==> src/rtl/instr_fetch.sv <==
// Instruction fetch unit: issues single outstanding reads at pc, holds the returned word
// until the datapath acknowledges it, and follows branch/jump redirects.
module instr_fetch #(
  parameter logic [31:0] RESET_PC = 32'h0000_0000
) (
  input  logic        clk,
  input  logic        rst_n,
  output logic        memReq,
  output logic [31:0] memAddr,
  input  logic        memReady,
  input  logic [31:0] memData,
  output logic [31:0] instr,
  output logic [31:0] instrPc,
  output logic        instrValid,
  input  logic        instrAck,
  input  logic        redirect,
  input  logic [31:0] redirectPc,
  output logic [31:0] pc,
  output logic        fault,
  output logic [31:0] fetchCount
);

  typedef enum logic [1:0] {StIdle, StReq, StHold, StHalt} state_e;

  state_e      state_q;
  logic [31:0] pc_q;
  logic [31:0] instr_q;
  logic [31:0] instr_pc_q;
  logic        valid_q;
  logic        req_q;
  logic        fault_q;
  logic [31:0] count_q;
  logic        misaligned;

  assign misaligned = |redirectPc[1:0];

  always_ff @(posedge clk) begin
    if (!rst_n) begin
      state_q    <= StIdle;
      pc_q       <= RESET_PC;
      instr_q    <= 32'h0;
      instr_pc_q <= 32'h0;
      valid_q    <= 1'b0;
      req_q      <= 1'b0;
      fault_q    <= 1'b0;
      count_q    <= 32'h0;
    end else begin
      unique case (state_q)
        StIdle: begin
          state_q <= StReq;
          req_q   <= 1'b1;
        end
        StReq: begin
          // Redirect beats memReady: the returned word belongs to the abandoned path.
          if (redirect) begin
            if (misaligned) begin
              state_q <= StHalt;
              req_q   <= 1'b0;
              fault_q <= 1'b1;
            end else begin
              pc_q <= redirectPc;
            end
          end else if (memReady) begin
            instr_q    <= memData;
            instr_pc_q <= pc_q;
            state_q    <= StHold;
            req_q      <= 1'b0;
            valid_q    <= 1'b1;
          end
        end
        StHold: begin
          // An acknowledged word is consumed even when a redirect arrives alongside it.
          if (instrAck) count_q <= count_q + 32'd1;
          if (redirect) begin
            valid_q <= 1'b0;
            if (misaligned) begin
              state_q <= StHalt;
              fault_q <= 1'b1;
            end else begin
              pc_q    <= redirectPc;
              state_q <= StReq;
              req_q   <= 1'b1;
            end
          end else if (instrAck) begin
            pc_q    <= pc_q + 32'd4;
            state_q <= StReq;
            req_q   <= 1'b1;
            valid_q <= 1'b0;
          end
        end
        StHalt: begin
          state_q <= StHalt;
        end
        default: state_q <= StIdle;
      endcase
    end
  end

  assign memReq     = req_q;
  assign memAddr    = pc_q;
  assign pc         = pc_q;
  assign instr      = instr_q;
  assign instrPc    = instr_pc_q;
  assign instrValid = valid_q;
  assign fault      = fault_q;
  assign fetchCount = count_q;

endmodule

==> config.mk <==
export PLATFORM = asap7
export DESIGN_NAME = instr_fetch
export DESIGN_NICKNAME = d
export VERILOG_FILES = /design/src/rtl/instr_fetch.sv
export SDC_FILE = /design/constraint.sdc
export NUM_CORES = 1
export LEC_CHECK = 0
export BUFFER_PORTS_ARGS = -buffer_cell BUFx4_ASAP7_75t_R
export CAP_MARGIN = 0
export CORE_MARGIN = 3
export CORE_UTILIZATION = 50
export CORNER = TC
export DETAILED_ROUTE_END_ITERATION = 7
export GPL_TIMING_DRIVEN = 0
export PLACE_DENSITY = 0.88
export SLEW_MARGIN = 30
export SYNTH_ARGS = -nofsm -noshare
export SYNTH_HDL_FRONTEND = slang
export SYNTH_SLANG_ARGS = --single-unit
export TNS_END_PERCENT = 1
==> constraint.sdc <==
# times in ps, capacitances in fF
create_clock -name clk -period 340 [get_ports clk]
set_clock_uncertainty 15 [all_clocks]
set_input_delay 68 -clock clk [delete_from_list [all_inputs] [get_ports clk]]
set_output_delay 68 -clock clk [all_outputs]
set_load 3 [all_outputs]
### After elaboration in Yosys (flattened, before gate mapping)

Index checks and enable logic that the tools add are counted.

| cells by class | value |
|---|---|
| add/sub/neg operators | 2 |
| $mul | 0 |
| div/mod/pow operators | 0 |
| $lt $le $gt $ge | 0 |
| eq/ne operators | 10 |
| shifts and indexed selects | 0 |
| mux-type cells | 24 |
| bitwise logic cells | 1 |
| reductions and logical operators | 12 |

Operator list:

| operator | count |
|---|---|
| $mux 32 | 4 |
| $pmux 32 s2 | 1 |
| $add 32x1->32 const B | 1 |
| $add 32x3->32 const B | 1 |
| $mux 2 | 6 |
| $ne 3x3->1 const B | 4 |
| $reduce_and 3->1 | 4 |
| $mux 1 | 10 |
| $pmux 2 s4 | 1 |
| $ne 2x2->1 const B | 3 |
| $reduce_and 5->1 | 1 |
| $eq 2x2->1 const B | 2 |
| $reduce_and 4->1 | 1 |
| $reduce_or 2->1 | 2 |
| $pmux 1 s3 | 1 |
| $reduce_bool 3->1 | 1 |
| $eq 2x1->1 const B | 1 |
| $logic_not 2->1 | 1 |
| $pmux 1 s2 | 1 |
| $reduce_and 2->1 | 1 |
| $reduce_bool 2->1 | 1 |
| $not 1->1 | 1 |

| word-level totals | value |
|---|---|
| register bits | 133 |
| bits in latches | 0 |
| memory bits (writable) | 0 |
| ROM bits | 0 |
| bits of input ports | 69 |
| output and inout bits | 163 |
| logic and storage cells | 57 |
| memories kept | 0 |

### Depth between registers and ports, before layout

Gate-level depths: netlist of the first run.

| depth | value |
|---|---|
| depth in word-level cells | 4 |
| gate-level depth with buffers | 8 |
| mapped depth without buffers | 5 |

### Least setup slack after synthesis of the first run

OpenSTA, ideal clock, no wires.

| path | value |
|---|---|
| kind | register to register |
| start point | register pc_q[18] (netlist: memAddr[18]) |
| end point | register pc_q[31] (netlist: memAddr[31]) |
| setup time | 5.2 ps |
| arrival | 294.3 ps |
| data required time | 319.8 ps |
| slack | 25.6 ps |
| cell stages (with the launch flop) | 6 |
| buffers on the path | 0 |
| period minus slack after synthesis | 314.4 ps |
| cells stage by stage | DFFHQNx1 > OR5x1 > OR4x2 > OR4x1 > OR5x1 > AND4x2 |

| between the ends | value |
|---|---|
| cells in the longest elaborated chain, start to end | 4 |

Ends and longest elaborated chain:

| item | line | source |
|---|---|---|
| start, declared | 26 | `logic [31:0] pc_q;` |
| start signal, assigned | 61 | `pc_q <= redirectPc;` |
| start signal, assigned | 80 | `pc_q <= redirectPc;` |
| start signal, assigned | 85 | `pc_q <= pc_q + 32'd4;` |
| $add 32x3->32 | 85 |  |
| $mux 32 | 84 | `end else if (instrAck) begin` |
| $mux 32 | 74 | `if (redirect) begin` |
| $pmux 32 s2 | 48 | `unique case (state_q)` |

Every way passes these cells. The select of a mux whose other input is x is not followed.
A chain may end at the register's enable or synchronous reset.

### Worst setup path in the final report of the first run

Same ends and word-level chain as after synthesis.

==> key figures, run 1 <==
GRT
  – First-pass GRT wire length: 4523 um
  – Largest net degree at the start of global routing: 17
  – Total track usage: 8.881%
  – Grt ovf: 0
  – Vias in the first global route: 7,682

Floorplan
  – Chip width: 20.12 um
  – Die Area: 404.7 sq um
  – FP Rows: 51
  – I/O pins: about 230
  – Initial Util: between 50 and 60%
  – Die Height: a little over 20 um
  – Placeable Area: 193.3 sq um

Detailed routing
  – Routed Antenna Nets: 0
  – M2 Routed Length: approximately 1000 um
  – DR vias/cell: 7.286
  – Routed len/inst: approximately 2.6 um
  – Via count: 8,678
  – Drt first-iter violations: 206
  – WL final: just over 3000 um
  – Routed wire length on M4: ~520 um
  – Drt drc: 0
  – First drt pass iteration count: 4
  – M3 Routed Length: 1355 um

Setup path
  – Worst r2r dst: memAddr[31]
  – Reg2Reg Setup Slack: roughly 2.4 ps
  – Crit Path Category: reg2reg
  – Critical path cell sequence: OR5x1 -> OR4x2 -> OR4x2 -> OR5x1 -> AND4x2
  – Kind of start point of the critical path: flip-flop
  – Worst EP required: 407 ps
  – Slowest-stage cell, CP: DFFHQNx1
  – CP Max Fanout: 7
  – Critical Path Sink Type: flip-flop
  – R2R Path Start: memAddr[18]
  – Crit path DAT: 404 ps
  – Worst stage delay on the critical path: 74 ps
  – R2R depth: 5

Synthesis
  – Cell Area, Synth: about 100 sq um
  – Syn_nets: 893
  – Ys async rst share: 0%
  – Largest cells by area after synthesis: DFFHQNx1, OA211x2, AO21x1, INVx1, BUFx2
  – Primary FF master, synth: DFFHQNx1
  – Post-Synthesis Cells: 824
  – Register area share after synthesis: roughly two fifths
  – Number of synthesis warnings: 1
  – Synth cell count leaders: INVx1, DFFHQNx1, AO21x1, BUFx2, OA211x2
  – FF+latch count, synth: 133
  – Count of cell types in the netlist: 39
  – Area leader, netlist: DFFHQNx1
  – Synthesized area per cell: 0.1209 sq um
  – Most common cell in the synthesized netlist: INVx1
  – Top-area cell type share of the netlist area: approximately two fifths

Job
  – Max-Cap Viols: 0

Hold path
  – Hold Path Depth: 2
  – Hold_sp: memData[2]
  – Hold Path Class: in2reg
  – WHS Endpoint: instr[2]

Timing
  – Unrepaired setup endpoints after global routing: false
  – Max Freq: 2962 MHz
  – Hold_ws: 6.915 ps
  – Slew @ Worst Pin: 79.80 ps
  – Fin. Hold Viols: 0
  – Minimum clock period: between 300 and 400 ps
  – Worst rel slew slack: 75.06%
  – Max-slew violation total from the final report: 0
  – Final setup vio count: 0
  – Final worst-path cycle share: 99.30%

Clock tree
  – Max Buffers Root-to-Sink: 2
  – CTS tree: built
  – Worst-Skew Late Latency: 85 ps
  – # clock sinks: 133
  – Max H-tree Level: 4
  – CTS root buffer: BUFx4
  – CTS Buf Count: 17
  – Clock transition at path regs: 17 ps

Finish
  – Ant diodes: 0
  – Final instance area: 133.0 sq um
  – Final core occ: 68.82%
  – # fillers: 1,021
  – Layout cell share with drive strength beyond 1: 50.69%
  – Area growth syn-to-layout: 33.50%
  – Final std cells w/o fill: 1,191
  – Layout net count: about 1,100

Pwr
  – Peak supply drop: about 3.4 mV
  – Pwr Density: 9328 nW/um^2
  – Overall power: 0.001241 W
  – Leakage power total: 148.1 nW

Placed design
  – Post-Place Cells: between 1,000 and 1,500
  – Number of port buffers: 230
  – Final HPWL DP: 2485 um
  – Placement Cell Area: 126.1 sq um
  – Placer Congestion: between 0.5 and 0.6

Run status
  – Status: complete, no violations
## placed cells by master, fill, tap and decap left out, types with 2 or more instances in the layout
| master | netlist | routed |
|---|---|---|
| AND2x2 | 24 | 24 |
| AND3x1 | 35 | 35 |
| AND4x1 | 3 | 3 |
| AO21x1 | 88 | 88 |
| AO31x2 | 2 | 2 |
| AOI211x1 | 2 | 2 |
| AOI21x1 | 7 | 7 |
| AOI221x1 | 2 | 2 |
| AOI22x1 | 2 | 2 |
| BUFx10 | 0 | 16 |
| BUFx2 | 82 | 81 |
| BUFx24 | 0 | 2 |
| BUFx3 | 4 | 8 |
| BUFx4 | 0 | 231 |
| BUFx4f | 4 | 4 |
| CKINVDCx5p33 | 0 | 2 |
| CKINVDCx6p67 | 0 | 2 |
| DFFHQNx1 | 133 | 132 |
| INVx1 | 138 | 138 |
| INVx5 | 0 | 3 |
| INVx6 | 0 | 5 |
| NAND2x1 | 18 | 18 |
| NOR2x1 | 9 | 9 |
| NOR3x1 | 3 | 3 |
| OA211x2 | 81 | 81 |
| OA21x2 | 43 | 43 |
| OA22x2 | 3 | 3 |
| OAI21x1 | 16 | 16 |
| OR2x2 | 15 | 15 |
| OR3x1 | 41 | 40 |
| OR3x2 | 1 | 2 |
| OR4x1 | 28 | 27 |
| OR4x2 | 1 | 2 |
| OR5x1 | 10 | 10 |
| XNOR2x2 | 18 | 18 |
## per-stage QoR
stage | TNS [ps] | setup WS [ps]
floorplan | 0 | 25.60
CTS | 0 | 4.045
global route | 0 | 0.1575
detailed placement | -148.8 | -15.85
global placement | -122.7 | -14.11
finish | 0 | 2.365
## per-layer routing
layer  share of wire, %  GRT usage, %  up-vias
M1                    -             -     3295
M2                   33         17.77     4549
M3                   44         16.14      692
M4                   17         6.297      142
M5                  6.2         3.543        0
M6                    0             0        0
M7                    0             0        -
## report_power, final
part	switching, W	leakage, nW	internal [W]
Clock	0.000235	8.46	0.000292
Sequential	0.0000101	29.4	0.000490
Combinational	0.000103	110	0.000111
## state kept, by name, summed over array words and instances (netlist names)
name        cells
instr          32
fetchCount     32
state_q         2
instrValid      1
memAddr        32
memReq          1
instrPc        32
fault           1
## repair_timing
action                                  in CTS  in global routing
hold buffers                                 0                  1
hold endpoints to repair                     0                  1
resized for setup                            1                  4
setup buffers                                0                  2
pin swaps                                    0                  1
endpoints found under the setup margin       1                 12
## layout make-up
cell class	instances	area (sq um)	area share [%]
multi-input combinational	462	48.00	36.08
clock inverter	13	2.377	1.786
sequential	133	38.80	29.16
inverter	139	6.109	4.592
tap	102	2.974	2.236
clock buffer	19	4.243	3.189
buffer	90	6.823	5.129
timing repair buffer	233	23.72	17.83
## logic make-up (layout without fill, tap and decap cells)
family	after synthesis	count (layout)	share of synthesized area [%]
xor+xnor	18	18	2.897
buf+inv	229	494	12.95
compound gates	252	252	27.18
simple gates	192	192	18.05
flops	133	133	38.92
## critical path, delay by kind of cell (launching register included)
family / cells / cell delay (ps)
DFF: 1 / 74
and+or+nand+nor: 5 / 245
## how the worst max path moves through the flow
stage / from / end / slack, ps / cells after the start
finish: memAddr[18] / memAddr[31] / 2 / 5
floorplan: memAddr[18] / memAddr[31] / 26 / 5
global placement: redirect / memAddr[14] / -14 / 7
global route: memAddr[21] / memAddr[31] / 0.2 / 5
CTS: state_q[1] / memAddr[31] / 4 / 7
detailed placement: redirect / memAddr[14] / -16 / 7
No activity file was read; power rests on OpenSTA's default activity.
==> inputs of run 2 (changes only) <==
BUFFER_PORTS_ARGS = not set   (was -buffer_cell BUFx4_ASAP7_75t_R)
DONT_BUFFER_PORTS = 1   (was not set)
PLACE_DENSITY = 0.78   (was 0.88)
==> run 2 against run 1 <==
Compared with the run above:
- global-route usage is 0.22 points lower
- largest power group unchanged
- non-clock buffer count is 144 lower
- combinational power is 19% lower
- cell area is 13% lower
- register-to-register slack better by 2 ps
==> key figures, run 2 (same netlist as run 1, synthesis figures left out) <==
Setup path
  – Critical Path Sink Type: flip-flop
  – End point of the critical path: memAddr[30]
  – Worst stage delay on the critical path: 74 ps
  – Critical path cell sequence: OR5x1 -> OR4x2 -> OR4x1 -> BUFx3 -> NOR2x1 -> AO221x2
  – R2R Path Start: memAddr[18]
  – R2R depth: 6
  – Slowest-stage cell, CP: DFFHQNx2
  – Crit path DAT: 389 ps
  – Worst Setup SP: memAddr[18]
  – Worst r2r dst: memAddr[30]
  – Crit Path Category: reg2reg
  – CP Max Fanout: 7
  – Worst EP required: 394 ps
  – Kind of start point of the critical path: flip-flop
  – Reg2Reg Setup Slack: 5 ps

Timing
  – Fin. Hold Viols: 0
  – Final worst-path cycle share: 98.58%
  – Hold_ws: 4.242 ps
  – Slew @ Worst Pin: 80.04 ps
  – Max-slew violation total from the final report: 0
  – Minimum clock period: 335.2 ps
  – Final setup vio count: 0
  – Worst rel slew slack: approximately three quarters
  – Max Freq: 2984 MHz

Floorplan
  – I/O pins: around 230
  – Die Height: 20.12 um
  – FP Rows: 51
  – Initial Util: approximately half
  – Placeable Area: 193.3 sq um
  – Die Area: ~400 sq um
  – Chip width: 20.12 um

Detailed routing
  – First drt pass iteration count: 4
  – Routed len/inst: 2.934 um
  – DR vias/cell: around 7.7
  – Via count: roughly 8,100
  – Routed Antenna Nets: 0
  – Drt first-iter violations: between 150 and 200
  – Drt drc: 0
  – WL final: 3072 um

Clock tree
  – CTS Buf Count: 17
  – # clock sinks: 133
  – Worst-Skew Late Latency: 87 ps
  – Clock transition at path regs: 16 ps
  – CTS tree: built
  – Max Buffers Root-to-Sink: 2
  – Max H-tree Level: 4
  – CTS root buffer: BUFx4

Placed design
  – Placer Congestion: 0.5634
  – Number of port buffers: 0
  – Final HPWL DP: 2364 um
  – Placement Cell Area: 102.6 sq um

Pwr
  – Leakage power total: about 110 nW
  – Peak supply drop: 3.890 mV
  – Pwr Density: around 11,000 nW/um^2

Hold path
  – Hold_sp: redirectPc[11]
  – Hold Path Class: in2reg

Run status
  – Status: complete, no violations

Finish
  – Commonest non-fill, non-tap cell in the layout: BUFx2
  – Most frequent cells in the layout: BUFx2, INVx1, DFFHQNx1, AO21x1, OA211x2
  – Layout cell share with drive strength beyond 1: 42.96%
  – Ant diodes: 0
  – Area growth syn-to-layout: 16.02%
  – Final instance area: 115.6 sq um
  – Layout net count: 1,001
  – # fillers: 995

GRT
  – Largest net degree at the start of global routing: 17
  – Grt ovf: 0
  – First-pass GRT wire length: about 4400 um
  – Total track usage: 8.665%
  – Vias in the first global route: 7,101

Job
  – Max-Cap Viols: 0
[run 2: repair_timing]
item / CTS / global route
pin swaps: 0 / 2
setup buffers: 0 / 6
hold buffers: 69 / 14
hold endpoints to repair: 45 / 14
resized for setup: 1 / 2
setup endpoints to repair: 6 / 10
[run 2: through the flow]
stage	std cells	TNS, ps	worst slack [ps]	utilization [%]	total power (W)
detailed placement	926	-3.688	-2.003	53.08	0.0006706
finish	1047	0	4.836	59.80	0.001245
floorplan	824	0	25.60	-	0.0006484
global route	1047	-0.8001	-0.8001	59.80	0.001271
CTS	1027	0	4.138	58.99	0.001243
global placement	926	-1.599	-1.049	53.08	0.0006699
[run 2: area by class of cell]
cell class / instances / area, sq um / share of cell area (%)
Clock inverter: 9 / 0.8456 / 0.7314
Clock buffer: 23 / 5.526 / 4.779
Inverter: 139 / 6.109 / 5.284
Multi-Input combinational cell: 462 / 47.97 / 41.49
Sequential cell: 133 / 38.80 / 33.56
Tap cell: 102 / 2.974 / 2.573
Buffer: 90 / 6.823 / 5.902
Timing Repair Buffer: 89 / 6.576 / 5.687
[run 2: how the worst min path moves through the flow]
stage | slack (ps) | to | depth (start not counted)
finish | 4 | memAddr[11] | 3
global route | 0.8 | memAddr[11] | 3
CTS | 0.2 | instr[23] | 2
detailed placement | 40 | fault | 1
global placement | 39 | fault | 1
floorplan | 37 | fault | 1
[run 2: report_power, final]
| part | internal (W) | switching [W] |
|---|---|---|
| Clock | 0.000361 | 0.000210 |
| Sequential | 0.000491 | 0.00000998 |
| Combinational | 0.0000747 | 0.0000982 |
[run 2: worst max-delay path: cells and delay by family, from the launching register on]
family / cells / cell delay, ps
buffers and inverters: 1 / 27
AO/OA/AOI/OAI: 1 / 22
AND/OR/NAND/NOR: 4 / 180
flip-flops: 1 / 74
[run 2: routing by layer]
| metal | global-route usage [%] | up-vias | wire [um] |
|---|---|---|---|
| M1 | - | 3007 | - |
| M2 | 17.04 | 4226 | 1019 |
| M3 | 16.04 | 697 | 1334 |
| M4 | 6.668 | 149 | 550 |
| M5 | 2.891 | 0 | 168 |
| M6 | 0 | 0 | 0 |
| M7 | 0 | - | 0 |
